`config.mk`:
```
export PLATFORM = asap7
export DESIGN_NAME = bus_arbiter_flat
export DESIGN_NICKNAME = d
export VERILOG_FILES = /design/src/rtl/bus_pkg.sv /design/src/rtl/bus_arbiter_if.sv /design/src/rtl/bus_arbiter_rr_picker.sv /design/src/rtl/bus_arbiter.sv /design/src/flat_wrapper.sv
export SDC_FILE = /design/constraint.sdc
export NUM_CORES = 1
export LEC_CHECK = 0
export BUFFER_PORTS_ARGS = -buffer_cell BUFx2_ASAP7_75t_R
export CORE_ASPECT_RATIO = 2
export CORE_MARGIN = 2
export CORE_UTILIZATION = 43
export CORNER = TC
export DETAILED_ROUTE_END_ITERATION = 8
export PLACE_DENSITY = 0.89
export SLEW_MARGIN = 20
export SYNTH_ARGS = -nofsm -noshare
export SYNTH_HDL_FRONTEND = slang
export SYNTH_HIERARCHICAL = 1
export SYNTH_MINIMUM_KEEP_SIZE = 0
export SYNTH_SLANG_ARGS = --single-unit
```
`constraint.sdc`:
```
# times in ps, capacitances in fF
create_clock -name clk -period 620 [get_ports clk]
set_input_delay 31 -clock clk [delete_from_list [all_inputs] [get_ports clk]]
set_output_delay 31 -clock clk [all_outputs]
set_load 1 [all_outputs]
```
`src/rtl/bus_pkg.sv`:
```
// bus_pkg: shared definitions for the round-robin bus arbiter.
//   BUS_ADDR_W / BUS_DATA_W : default bus widths
//   arb_state_t             : arbiter FSM state encoding
package bus_pkg;

    localparam int unsigned BUS_ADDR_W = 16;
    localparam int unsigned BUS_DATA_W = 32;

    typedef enum logic [1:0] {
        ARB_IDLE    = 2'd0,
        ARB_BUSY    = 2'd1,
        ARB_RELEASE = 2'd2
    } arb_state_t;

endpackage

```
`src/rtl/bus_arbiter_if.sv`:
```
// bus_arbiter_if: bundles the per-master request bus, the single slave bus
// and the arbiter status signals.
//   m_*          : per-master request/response (vectors indexed by master)
//   s_*          : shared slave-side request/response
//   grant, err   : one-hot grant and timeout pulse
// Modports:
//   slave  : arbiter view (consumes master requests, drives the slave bus)
//   master : environment view (the masters plus the slave)
interface bus_arbiter_if
    import bus_pkg::*;
#(
    parameter int unsigned NUM_MASTERS = 4,
    parameter int unsigned ADDR_W      = BUS_ADDR_W,
    parameter int unsigned DATA_W      = BUS_DATA_W
) ();

    logic [NUM_MASTERS-1:0]             m_valid;
    logic [NUM_MASTERS-1:0]             m_read;
    logic [NUM_MASTERS-1:0]             m_write;
    logic [NUM_MASTERS-1:0][ADDR_W-1:0] m_addr;
    logic [NUM_MASTERS-1:0][DATA_W-1:0] m_wdata;
    logic [NUM_MASTERS-1:0]             m_ready;
    logic [DATA_W-1:0]                  m_rdata;

    logic                               s_valid;
    logic                               s_read;
    logic                               s_write;
    logic [ADDR_W-1:0]                  s_addr;
    logic [DATA_W-1:0]                  s_wdata;
    logic                               s_ready;
    logic [DATA_W-1:0]                  s_rdata;

    logic [NUM_MASTERS-1:0]             grant;
    logic                               err;

    modport slave (
        input  m_valid, m_read, m_write, m_addr, m_wdata, s_ready, s_rdata,
        output m_ready, m_rdata, s_valid, s_read, s_write, s_addr, s_wdata,
               grant, err
    );

    modport master (
        output m_valid, m_read, m_write, m_addr, m_wdata, s_ready, s_rdata,
        input  m_ready, m_rdata, s_valid, s_read, s_write, s_addr, s_wdata,
               grant, err
    );

endinterface

```
`src/rtl/bus_arbiter_rr_picker.sv`:
```
// rr_picker: combinational round-robin winner selection.
//   i_req      : request vector
//   i_last     : index of the previous winner; search starts at i_last+1
//   o_winner_c : one-hot winner (zero when no request)
//   o_idx_c    : winner index
//   o_none_c   : no request pending
module rr_picker #(
    parameter int unsigned N = 4,
    localparam int unsigned IDX_W = (N > 1) ? $clog2(N) : 1
) (
    input  logic [N-1:0]     i_req,
    input  logic [IDX_W-1:0] i_last,
    output logic [N-1:0]     o_winner_c,
    output logic [IDX_W-1:0] o_idx_c,
    output logic             o_none_c
);

    // Walk candidates last+1 .. last+N (mod N); the first requester wins.
    always_comb begin
        o_winner_c = '0;
        o_idx_c    = '0;
        o_none_c   = 1'b1;
        for (int unsigned k = 1; k <= N; k++) begin
            if (o_none_c && i_req[IDX_W'((32'(i_last) + k) % N)]) begin
                o_none_c = 1'b0;
                o_idx_c  = IDX_W'((32'(i_last) + k) % N);
            end
        end
        if (!o_none_c) begin
            o_winner_c[o_idx_c] = 1'b1;
        end
    end

endmodule

```
`src/rtl/bus_arbiter.sv`:
```
// bus_arbiter: round-robin arbiter sharing one slave bus between
// NUM_MASTERS masters. IDLE picks a winner, BUSY muxes the winner onto the
// slave bus until s_ready (or abort), RELEASE inserts one dead cycle.
//   clk, reset : clock and synchronous active-high reset
//   bus        : bus_arbiter_if.slave (master requests, slave bus, grant, err)
// Optional feature macro: BUS_ARB_TIMEOUT_EN -- abort BUSY after TIMEOUT
// cycles without s_ready and pulse err; otherwise err is tied to 0.
module bus_arbiter
    import bus_pkg::*;
#(
    parameter int unsigned NUM_MASTERS = 4,
    parameter int unsigned ADDR_W      = BUS_ADDR_W,
    parameter int unsigned DATA_W      = BUS_DATA_W,
    parameter int unsigned TIMEOUT     = 16
) (
    input  logic          clk,
    input  logic          reset,
    bus_arbiter_if.slave  bus
);

    localparam int unsigned IDX_W = $clog2(NUM_MASTERS);
    localparam int unsigned CNT_W = $clog2(TIMEOUT + 1);

    if (NUM_MASTERS < 2 || NUM_MASTERS > 8) begin : g_bad_num_masters
        $error("bus_arbiter: NUM_MASTERS must be 2..8");
    end
    if (TIMEOUT < 1) begin : g_bad_timeout
        $error("bus_arbiter: TIMEOUT must be at least 1");
    end

    arb_state_t             r_state;
    logic [NUM_MASTERS-1:0] r_grant;
    logic [IDX_W-1:0]       r_last;

    arb_state_t             w_state_nxt;
    logic [NUM_MASTERS-1:0] w_grant_nxt;
    logic [IDX_W-1:0]       w_last_nxt;

    logic [NUM_MASTERS-1:0] w_winner;
    logic [IDX_W-1:0]       w_win_idx;
    logic                   w_none;

    logic                   w_s_valid;
    logic                   w_s_read;
    logic                   w_s_write;
    logic [ADDR_W-1:0]      w_s_addr;
    logic [DATA_W-1:0]      w_s_wdata;
    logic [NUM_MASTERS-1:0] w_m_ready;
    logic [DATA_W-1:0]      w_m_rdata;
    logic                   w_err;

`ifdef BUS_ARB_TIMEOUT_EN
    logic [CNT_W-1:0]       r_cnt;
    logic [CNT_W-1:0]       w_cnt_nxt;
`endif

    rr_picker #(.N(NUM_MASTERS)) u_picker (
        .i_req      (bus.m_valid),
        .i_last     (r_last),
        .o_winner_c (w_winner),
        .o_idx_c    (w_win_idx),
        .o_none_c   (w_none)
    );

    // State, grant and round-robin pointer; pointer resets so master 0 wins first.
    always_ff @(posedge clk) begin
        if (reset) begin
            r_state <= ARB_IDLE;
            r_grant <= '0;
            r_last  <= IDX_W'(NUM_MASTERS - 1);
`ifdef BUS_ARB_TIMEOUT_EN
            r_cnt   <= '0;
`endif
        end else begin
            r_state <= w_state_nxt;
            r_grant <= w_grant_nxt;
            r_last  <= w_last_nxt;
`ifdef BUS_ARB_TIMEOUT_EN
            r_cnt   <= w_cnt_nxt;
`endif
        end
    end

    // Next state and slave/master side muxing; r_last is the granted index in BUSY.
    always_comb begin
        w_state_nxt = r_state;
        w_grant_nxt = r_grant;
        w_last_nxt  = r_last;
        w_s_valid   = 1'b0;
        w_s_read    = 1'b0;
        w_s_write   = 1'b0;
        w_s_addr    = '0;
        w_s_wdata   = '0;
        w_m_ready   = '0;
        w_m_rdata   = '0;
        w_err       = 1'b0;
`ifdef BUS_ARB_TIMEOUT_EN
        w_cnt_nxt   = r_cnt;
`endif
        unique case (r_state)
            ARB_IDLE: begin
                if (!w_none) begin
                    w_grant_nxt = w_winner;
                    w_last_nxt  = w_win_idx;
                    w_state_nxt = ARB_BUSY;
`ifdef BUS_ARB_TIMEOUT_EN
                    w_cnt_nxt   = '0;
`endif
                end
            end
            ARB_BUSY: begin
                w_s_valid = bus.m_valid[r_last];
                w_s_read  = bus.m_read[r_last];
                w_s_write = bus.m_write[r_last];
                w_s_addr  = bus.m_addr[r_last];
                w_s_wdata = bus.m_wdata[r_last];
                w_m_rdata = bus.s_rdata;
                // Completion is suppressed while reset is pending or the master has withdrawn.
                if (!reset && w_s_valid && bus.s_ready) begin
                    w_m_ready = r_grant;
                end
                if ((w_s_valid && bus.s_ready) || !w_s_valid) begin
                    w_grant_nxt = '0;
                    w_state_nxt = ARB_RELEASE;
                end
`ifdef BUS_ARB_TIMEOUT_EN
                else if (r_cnt == CNT_W'(TIMEOUT - 1)) begin
                    w_err       = !reset;
                    w_grant_nxt = '0;
                    w_state_nxt = ARB_RELEASE;
                end else if (r_cnt != '1) begin
                    w_cnt_nxt = r_cnt + CNT_W'(1);
                end
`endif
            end
            ARB_RELEASE: begin
                w_grant_nxt = '0;
                w_state_nxt = ARB_IDLE;
            end
            default: begin
                w_grant_nxt = '0;
                w_state_nxt = ARB_IDLE;
            end
        endcase
    end

    assign bus.s_valid = w_s_valid;
    assign bus.s_read  = w_s_read;
    assign bus.s_write = w_s_write;
    assign bus.s_addr  = w_s_addr;
    assign bus.s_wdata = w_s_wdata;
    assign bus.m_ready = w_m_ready;
    assign bus.m_rdata = w_m_rdata;
    assign bus.grant   = r_grant;
    assign bus.err     = w_err;

endmodule

```
`src/flat_wrapper.sv`:
```
// flat-port wrapper written by rule: the top's interface ports become plain ports
module bus_arbiter_flat import bus_pkg::*;
#(
    parameter int unsigned NUM_MASTERS = 4,
    parameter int unsigned ADDR_W      = BUS_ADDR_W,
    parameter int unsigned DATA_W      = BUS_DATA_W,
    parameter int unsigned TIMEOUT     = 16
)
  (clk, reset, bus_m_valid, bus_m_read, bus_m_write, bus_m_addr, bus_m_wdata, bus_s_ready, bus_s_rdata, bus_m_ready, bus_m_rdata, bus_s_valid, bus_s_read, bus_s_write, bus_s_addr, bus_s_wdata, bus_grant, bus_err);
  bus_arbiter_if #(.NUM_MASTERS(NUM_MASTERS), .ADDR_W(ADDR_W), .DATA_W(DATA_W)) bus_i ();
  input  logic clk;
  input  logic reset;
  input wire logic [$bits(bus_i.m_valid)-1:0] bus_m_valid;
  input wire logic [$bits(bus_i.m_read)-1:0] bus_m_read;
  input wire logic [$bits(bus_i.m_write)-1:0] bus_m_write;
  input wire logic [$bits(bus_i.m_addr)-1:0] bus_m_addr;
  input wire logic [$bits(bus_i.m_wdata)-1:0] bus_m_wdata;
  input wire logic [$bits(bus_i.s_ready)-1:0] bus_s_ready;
  input wire logic [$bits(bus_i.s_rdata)-1:0] bus_s_rdata;
  output wire logic [$bits(bus_i.m_ready)-1:0] bus_m_ready;
  output wire logic [$bits(bus_i.m_rdata)-1:0] bus_m_rdata;
  output wire logic [$bits(bus_i.s_valid)-1:0] bus_s_valid;
  output wire logic [$bits(bus_i.s_read)-1:0] bus_s_read;
  output wire logic [$bits(bus_i.s_write)-1:0] bus_s_write;
  output wire logic [$bits(bus_i.s_addr)-1:0] bus_s_addr;
  output wire logic [$bits(bus_i.s_wdata)-1:0] bus_s_wdata;
  output wire logic [$bits(bus_i.grant)-1:0] bus_grant;
  output wire logic [$bits(bus_i.err)-1:0] bus_err;
  assign bus_i.m_valid = bus_m_valid;
  assign bus_i.m_read = bus_m_read;
  assign bus_i.m_write = bus_m_write;
  assign bus_i.m_addr = bus_m_addr;
  assign bus_i.m_wdata = bus_m_wdata;
  assign bus_i.s_ready = bus_s_ready;
  assign bus_i.s_rdata = bus_s_rdata;
  assign bus_m_ready = bus_i.m_ready;
  assign bus_m_rdata = bus_i.m_rdata;
  assign bus_s_valid = bus_i.s_valid;
  assign bus_s_read = bus_i.s_read;
  assign bus_s_write = bus_i.s_write;
  assign bus_s_addr = bus_i.s_addr;
  assign bus_s_wdata = bus_i.s_wdata;
  assign bus_grant = bus_i.grant;
  assign bus_err = bus_i.err;
  bus_arbiter #(.NUM_MASTERS(NUM_MASTERS), .ADDR_W(ADDR_W), .DATA_W(DATA_W), .TIMEOUT(TIMEOUT)) u_core (.clk(clk), .reset(reset), .bus(bus_i));
endmodule
```
==> run summary, run 1 <==
Largest net degree at the start of global routing: 104
Internal Dissipation: 154.7 µW
Combinational share of power: 85.2%
Setup Skew: 2.347 ps
Startpoint types: register
Core area: 100.1 µm²
Pleak: 0.06541 µW
Top delay family on crit path: buffers and inverters
Starting density of the core: 44.43%
Clock share of power: 6.3%
Sequential Power Share: 8.6%
Die W: 11.19 µm
Unique cell type count in the Yosys netlist: 26
Post-CTS Hold Buffers: 0
Data arrival, critical path: 417 ps
Cts repair resizes: 0
#FFs+latches synth: 8
Placed insts: 861
Worst r2r path cells: 9
Worst path bufs/invs: 3
Hold-critical path depth: 2
Slowest-stage cell, CP: INVx2
Post-CTS Setup Bufs: 0
Final Critical Period: 447.7 ps
Dpl cell area: 67.83 µm²
Finished Cell Area: 68.21 µm²
Achievable Freq: 2234 MHz
Clock Path Buffers: 2
WP depth: 6
CP max FO: 56
WL/cell: 2.390 µm
Worst vdd ir: 1.226 mV
CP peak stage delay: 99 ps
Synthesis-to-finish area growth: 53.38%
Gr usage total: 11.30%
Rows: 52
DP HPWL: 1794 µm
Most frequent cells in the layout: BUFx2 (330), AO21x1 (111), AND2x2 (106)
Sw frac: 38.67%
H-tree levels: 1
# setup viols final: 0
Worst EP required: 589 ps
Pwr Density: 3700 nW/µm²
Port bufs: 329
Post-synthesis sequential area ratio: 5.246%
Post-Syn Area: 44.47 µm²
Crit-path cells: BUFx3 > INVx2 > NAND2x1 > AO211x2 > NOR2x1 > BUFx2
Clock Latency Late Sink: 47 ps
Via density per instance: 6.479
1st-iter DRT viols: 259
Clk sink count: 8
Run status: finished, final reports clean
Max_slew headroom: 19.05%
Yosys top cell area share: 21.84%
Final TNS setup: 0 ps
Die area: 205.7 µm²
TritonRoute pass-1 iters: 4
Non-Filler Instances: 865
YS warnings: 34
Antenna viol nets, final: 0
Final Cycle Share: 72.21%
Largest cells by area after synthesis: AO21x1 (22%), AND2x2 (21%), OA211x2 (14%)
NumNets Final: 1001
Final RePlAce weighted congestion: 0.6112
Cell count after synthesis: 475
Final wirelength: 2067 µm
Clk slew on worst S/H paths: 12 ps
CP endpoint kind: output pin
RSZ-0062 raised after global routing: false
I/O pins: 331
Overflow after GRT: 0
Dominant cell type by area after synthesis: AO21x1
Final Hold Vio Count: 0
TritonCTS clock tree: done
Share of post-route cells with drive strength above 1: 73.72%
Dominant synthesized flop cell: DFFHQNx1
Kind of critical path: reg2out
Synthesized Nets: 714
Via count: 5604
Psw: 97.58 µW
Async SR Flop Fraction: 0%
Pin slew with the least headroom to its limit: 259.0 ps
Vias in the first global route: 5441
Remaining DRCs: 0
Most common cell after layout, fill and taps aside: BUFx2
Global-route wire length before repair: 2984 µm
Max_cap viols: 0
Num CTS Buffers: 3
N_diodes: 0
Die height: 18.38 µm
Root Buffer: BUFx4
Slew Limit Fails: 0
HP Class: in2reg
Post-Syn Area per Cell: 0.09362 µm²
## through the flow
step | setup WS (ps) | util, % | power, µW | hold slack, ps
after floorplan | 314.7 | - | 181.7 | 27.62
after global placement | 230.3 | 67.77 | 232.9 | 53.41
after detailed placement | 223.8 | 67.77 | 236.1 | 54.24
after CTS | 188.8 | 68.15 | 252.0 | 4.437
after global routing | 158.8 | 68.15 | 262.2 | 4.225
final | 172.3 | 68.15 | 252.3 | 5.195
## final timing paths
check                           start                  end  slack, ps
setup / recovery     u_core/r_last[0]       bus_m_ready[3]        172
hold / removal                  reset    u_core/r_state[0]          5
hold reg to reg   u_core/bus.grant[3]  u_core/bus.grant[3]         60
setup reg to reg     u_core/r_last[0]  u_core/bus.grant[2]        210
## registers in the layout, indices dropped and copies added, names as in the netlist
name              cells
u_core/bus.grant      4
u_core/r_last         2
u_core/r_state        2
## cell usage after synthesis, types with 2 or more instances
| library cell | instances |
|---|---|
| INVx2 | 3 |
| OR2x2 | 52 |
| AND3x1 | 32 |
| BUFx3 | 11 |
| INVx1 | 17 |
| BUFx2 | 36 |
| AND2x2 | 106 |
| BUFx6f | 4 |
| NAND2x1 | 12 |
| OA211x2 | 53 |
| AO22x1 | 2 |
| DFFHQNx1 | 8 |
| NOR2x1 | 5 |
| OAI21x1 | 2 |
| OR4x1 | 2 |
| AO32x1 | 2 |
| OAI22x1 | 4 |
| AO21x1 | 111 |
| OR3x1 | 2 |
| OA21x2 | 5 |
## cell type report
| type | count | area [µm²] |
|---|---|---|
| Sequential cell | 8 | 2.347 |
| Multi-Input combinational cell | 395 | 37.00 |
| Clock buffer | 4 | 0.3791 |
| Fill cell | 568 | 31.87 |
| Tap cell | 104 | 3.033 |
| Timing Repair Buffer | 333 | 24.45 |
| Tie cell | 1 | 0.04374 |
| Inverter | 20 | 0.9477 |
## cell families (layout without fill, tap and decap cells)
group / after synthesis / count (layout) / share of synthesized area (%)
buffers and inverters: 71 / 357 / 11.44
AND/OR/NAND/NOR: 212 / 212 / 41.90
flip-flops: 8 / 8 / 5.246
AO/OA/AOI/OAI: 183 / 183 / 41.31
other: 1 / 1 / 0.09836
## layer usage
layer / up-vias / wire (µm) / track usage, %
M7: - / 0 / 0
M6: 0 / 1 / 0
M5: 4 / 255 / 8.088
M4: 198 / 372 / 9.658
M3: 518 / 891 / 21.45
M2: 2674 / 546 / 16.93
M1: 2210 / - / -
## power groups by stage
stage	clock (µW)	combinational (µW)	sequential, µW
3_5_place_dp	0	214	22.0
4_1_cts	15.8	215	21.6
2_1_floorplan	0	162	20.0
3_3_place_gp	0	211	21.9
5_1_grt	16.6	224	21.8
6_report	15.8	215	21.6
No activity file was read; power rests on OpenSTA's default activity.
==> inputs of run 2 (changes only) <==
Settings changed: CORE_UTILIZATION 43 to 40, PLACE_DENSITY 0.89 to 0.84.
Clock period 620 ps to 460 ps, I/O delays scaled along.
==> run 2 against run 1 <==
Net effect:
- routed wire length rose by 1.3%
- combinational power up 34%
- die area increased by 5.3%
- largest power group unchanged
- sequential power rose by 41%
- total power is 35% higher
- sequential share of layout area barely moved
- critical path depth stayed put
- register-to-register slack got worse by 100 ps
- first-iteration DRC count is 32% lower
- hold slack better by 6.3 ps
- clock power is 34% higher
==> run summary, run 2 (same netlist as run 1, synthesis figures left out) <==
Port bufs: 329
Placed insts: 868
Non-Filler Instances: 873
# setup viols final: 0
1st-iter DRT viols: 175
Final core utilization: 63.65%
Final wirelength: 2094 µm
Worst r2r path cells: 9
TritonRoute pass-1 iters: 4
Final TNS setup: 0 ps
WL/cell: 2.399 µm
Final Hold Vio Count: 0
Worst vdd ir: 1.444 mV
Rows: 54
Pre-CTS setup slack: 117.9 ps
Clock Latency Late Sink: 46 ps
Largest net degree at the start of global routing: 76
Global-route wire length before repair: 3061 µm
I/O pins: 331
Via density per instance: 6.356
Final Cycle Share: 86.53%
Setup WS post-layout: 61.95 ps
Core area: 107.9 µm²
Setup Skew: 0.2310 ps
Final Critical Period: 398.0 ps
Fill cells: 636
DP HPWL: 1834 µm
Pleak: 0.06589 µW
Max_cap viols: 0
Die height: 18.91 µm
N_diodes: 0
Achievable Freq: 2512 MHz
Final RePlAce weighted congestion: 0.5898
Die area: 216.6 µm²
CP endpoint kind: output pin
RSZ-0062 raised after global routing: false
CP max FO: 71
HP Class: in2reg
Most frequent cells in the layout: BUFx2 (331), AO21x1 (111), AND2x2 (106)
Overflow after GRT: 0
Synthesis-to-finish area growth: 54.39%
R2r setup slk: 109 ps
Pin slew with the least headroom to its limit: 142.0 ps
Kind of critical path: reg2out
Pwr Density: 4948 nW/µm²
Clk sink count: 8
Run status: finished, final reports clean
Post-CTS Setup Bufs: 0
TritonCTS clock tree: done
Root Buffer: BUFx4
Antenna viol nets, final: 0
Vias in the first global route: 5492
H-tree levels: 1
Reg2reg end: u_core/bus.grant[0]
Max reg flops: 4
R2R Path Start: u_core/r_last[1]
Worst Setup EP: bus_s_wdata[7]
Num CTS Buffers: 3
Via count: 5549
Worst EP required: 437 ps
Data arrival, critical path: 375 ps
Clk slew on worst S/H paths: 13 ps
Most common cell after layout, fill and taps aside: BUFx2
NumNets Final: 1005
Slew Limit Fails: 0
Startpoint types: register
Gr usage total: 10.96%
Max_slew headroom: 55.63%
Die W: 11.46 µm
Starting density of the core: 41.23%
Clock Path Buffers: 2
Remaining DRCs: 0
Share of post-route cells with drive strength above 1: 73.86%
Worst Setup SP: u_core/r_last[1]
## run 2: cell types whose count changed in the layout (fill, tap and decap cells not counted)
cell	change
BUFx2	+1
BUFx3	+3
## run 2: report_power, final
part	internal [µW]	switching (µW)	leakage (µW)
Combinational	169	119	0.0636
Clock	13.8	7.48	0.000426
Sequential	24.7	5.68	0.00184
## run 2: critical path, cell delays in order (launching register included)
cell      delay, ps
DFFHQNx2        106
BUFx6f           55
AND2x2           40
AO21x1           22
OR2x2            23
OA211x2          36
BUFx2            23
## run 2: final cells by class
cell class	count	area, µm²	share of cell area (%)
clock buffers	4	0.3791	0.5521
inverters	20	0.9477	1.380
multi-input cells	395	37.00	53.90
flip-flops and latches	8	2.347	3.419
repair buffers	337	24.79	36.10
tie cells	1	0.04374	0.06371
well taps	108	3.149	4.587
## run 2: how the worst min path moves through the flow
stage,from,to,depth (start not counted)
global placement,reset,u_core/r_state[0],2
global route,reset,u_core/r_state[0],3
CTS,reset,u_core/r_state[0],3
detailed placement,reset,u_core/r_state[0],2
floorplan,reset,u_core/r_state[0],1
finish,reset,u_core/r_state[0],3
## run 2: per-stage QoR
step	cell area, µm²	total power, µW	hold WS (ps)
2_1_floorplan	44.47	244.9	19.62
3_3_place_gp	68.21	314.6	44.39
3_5_place_dp	68.21	318.9	44.94
4_1_cts	68.66	340.5	12.46
5_1_grt	68.66	354.3	12.05
6_report	68.66	339.7	11.47
## run 2: timing repair
item,CTS,global route
hold buffers,1,0
endpoints found under the hold margin,1,0
resized for setup,0,0
## run 2: layer usage
layer	GRT usage (%)	vias up	wire [µm]
M1	-	2218	-
M2	17.38	2686	603
M3	21.04	498	908
M4	8.822	147	351
M5	7.142	0	230
M6	0	0	0
M7	0	-	0
==> inputs of run 3 (changes only) <==
Clock period 460 ps to 440 ps, I/O delays scaled along.
==> run 3 against run 2 <==
Net effect:
- sequential power shrank 7.6%
- register-to-register slack is essentially flat
- largest cell class unchanged
- non-clock buffer count is the same
- largest power group unchanged
- setup slack lost 28 ps
- first-iteration DRC count grew 19%
- critical endpoint is now bus_m_ready[0]
- sequential cell count is the same
- clock-buffer cell count is the same
==> run summary, run 3 (same netlist as run 1, synthesis figures left out) <==
Setup WS post-layout: 33.58 ps
Fill cells: 673
Pre-CTS setup slack: 131.4 ps
Core area: 107.9 µm²
Cts repair resizes: 0
Kind of critical path: reg2out
Most common cell after layout, fill and taps aside: BUFx2
Via density per instance: 6.386
Final Cycle Share: 92.37%
Root Buffer: BUFx4
R2r setup slk: 110 ps
Startpoint types: register
Worst EP required: 418 ps
I/O pins: 331
Pleak: 0.06589 µW
Slew Limit Fails: 0
Final wirelength: 2113 µm
Via count: 5575
Slowest-stage cell, CP: DFFHQNx2
Crit-path cells: BUFx6f > AND2x2 > AO21x1 > NAND2x1 > AO211x2 > NOR2x1 > BUFx2
TritonCTS clock tree: done
Share of post-route cells with drive strength above 1: 73.86%
Non-Filler Instances: 873
Data arrival, critical path: 384 ps
Worst vdd ir: 1.351 mV
Worst r2r path cells: 6
Setup Skew: 0.4100 ps
Starting density of the core: 41.23%
Clock Latency Late Sink: 46 ps
Clk sink count: 8
R2R Path Start: u_core/r_last[1]
DP HPWL: 1844 µm
Die height: 18.91 µm
Clock Path Buffers: 2
CP max FO: 103
Die W: 11.46 µm
Final Hold Vio Count: 0
Num CTS Buffers: 3
Final RePlAce weighted congestion: 0.5915
Post-CTS Setup Bufs: 0
Most frequent cells in the layout: BUFx2 (331), AO21x1 (111), AND2x2 (106)
Synthesis-to-finish area growth: 54.39%
Placed insts: 868
NumNets Final: 1005
Gr usage total: 11.12%
Final Critical Period: 406.4 ps
RSZ-0062 raised after global routing: false
Max reg flops: 4
Worst Setup EP: bus_m_ready[0]
Max_cap viols: 0
Die area: 216.6 µm²
Max_slew headroom: 41.73%
Clk slew on worst S/H paths: 13 ps
TritonRoute pass-1 iters: 4
Port bufs: 329
N_diodes: 0
Pwr Density: 5199 nW/µm²
1st-iter DRT viols: 208
Post-CTS Hold Buffers: 1
Overflow after GRT: 0
CP peak stage delay: 66 ps
Run status: finished, final reports clean
# setup viols final: 0
Remaining DRCs: 0
Antenna viol nets, final: 0
Rows: 54
CP endpoint kind: output pin
Reg2reg end: u_core/bus.grant[3]
WL/cell: 2.420 µm
Achievable Freq: 2461 MHz
Final TNS setup: 0 ps
H-tree levels: 1
Vias in the first global route: 5609
Pin slew with the least headroom to its limit: 186.5 ps
HP Class: in2reg
Worst Setup SP: u_core/r_last[1]
Largest net degree at the start of global routing: 104
Global-route wire length before repair: 3106 µm
## run 3: cell counts in the layout (fill, tap and decap cells not counted)
Identical to the previous run, type by type.
## run 3: final cells by class
cell class | instances | area [µm²] | area share [%]
Timing Repair Buffer | 337 | 24.79 | 36.10
Tap cell | 108 | 3.149 | 4.587
Clock buffer | 4 | 0.3791 | 0.5521
Multi-Input combinational cell | 395 | 37.00 | 53.90
Sequential cell | 8 | 2.347 | 3.419
Inverter | 20 | 0.9477 | 1.380
Tie cell | 1 | 0.04374 | 0.06371
## run 3: worst min-delay path by stage
stage / slack, ps / cells past startpoint / to / startpoint
global placement: 43 / 2 / u_core/r_state[0] / reset
detailed placement: 44 / 2 / u_core/r_state[0] / reset
finish: 12 / 3 / u_core/r_state[0] / reset
floorplan: 19 / 1 / u_core/r_state[0] / reset
CTS: 12 / 3 / u_core/r_state[0] / reset
global route: 12 / 3 / u_core/r_state[0] / reset
## run 3: critical path, delay by kind of cell, from the launching register on
kind                   cells  cell delay (ps)
AO/OA/AOI/OAI              2               73
buffers and inverters      2               58
flip-flops                 1               66
AND/OR/NAND/NOR            3               88
## run 3: power by group
part | internal (µW) | total (µW) | switching (µW) | leakage [µW]
logic | 177 | 306 | 129 | 0.0636
clock network | 14.4 | 22.5 | 8.13 | 0.000426
registers | 25.8 | 28.1 | 2.32 | 0.00184
## run 3: through the flow
stage          total power [µW]  util [%]  area, µm²  hold WS, ps
3_5_place_dp              333.6     63.23      68.21        44.44
5_1_grt                   371.5     63.65      68.66        12.18
3_3_place_gp              329.2     63.23      68.21        43.34
2_1_floorplan             256.0         -      44.47        18.62
4_1_cts                   356.4     63.65      68.66        12.26
6_report                  357.0     63.65      68.66        12.19
## run 3: routing by layer
layer | global-route usage (%) | routed length [µm] | up-vias
M7 | 0 | 0 | -
M5 | 7.196 | 237 | 0
M2 | 16.34 | 553 | 2679
M6 | 0 | 0 | 0
M4 | 10.22 | 399 | 157
M3 | 21.51 | 923 | 521
M1 | - | - | 2218
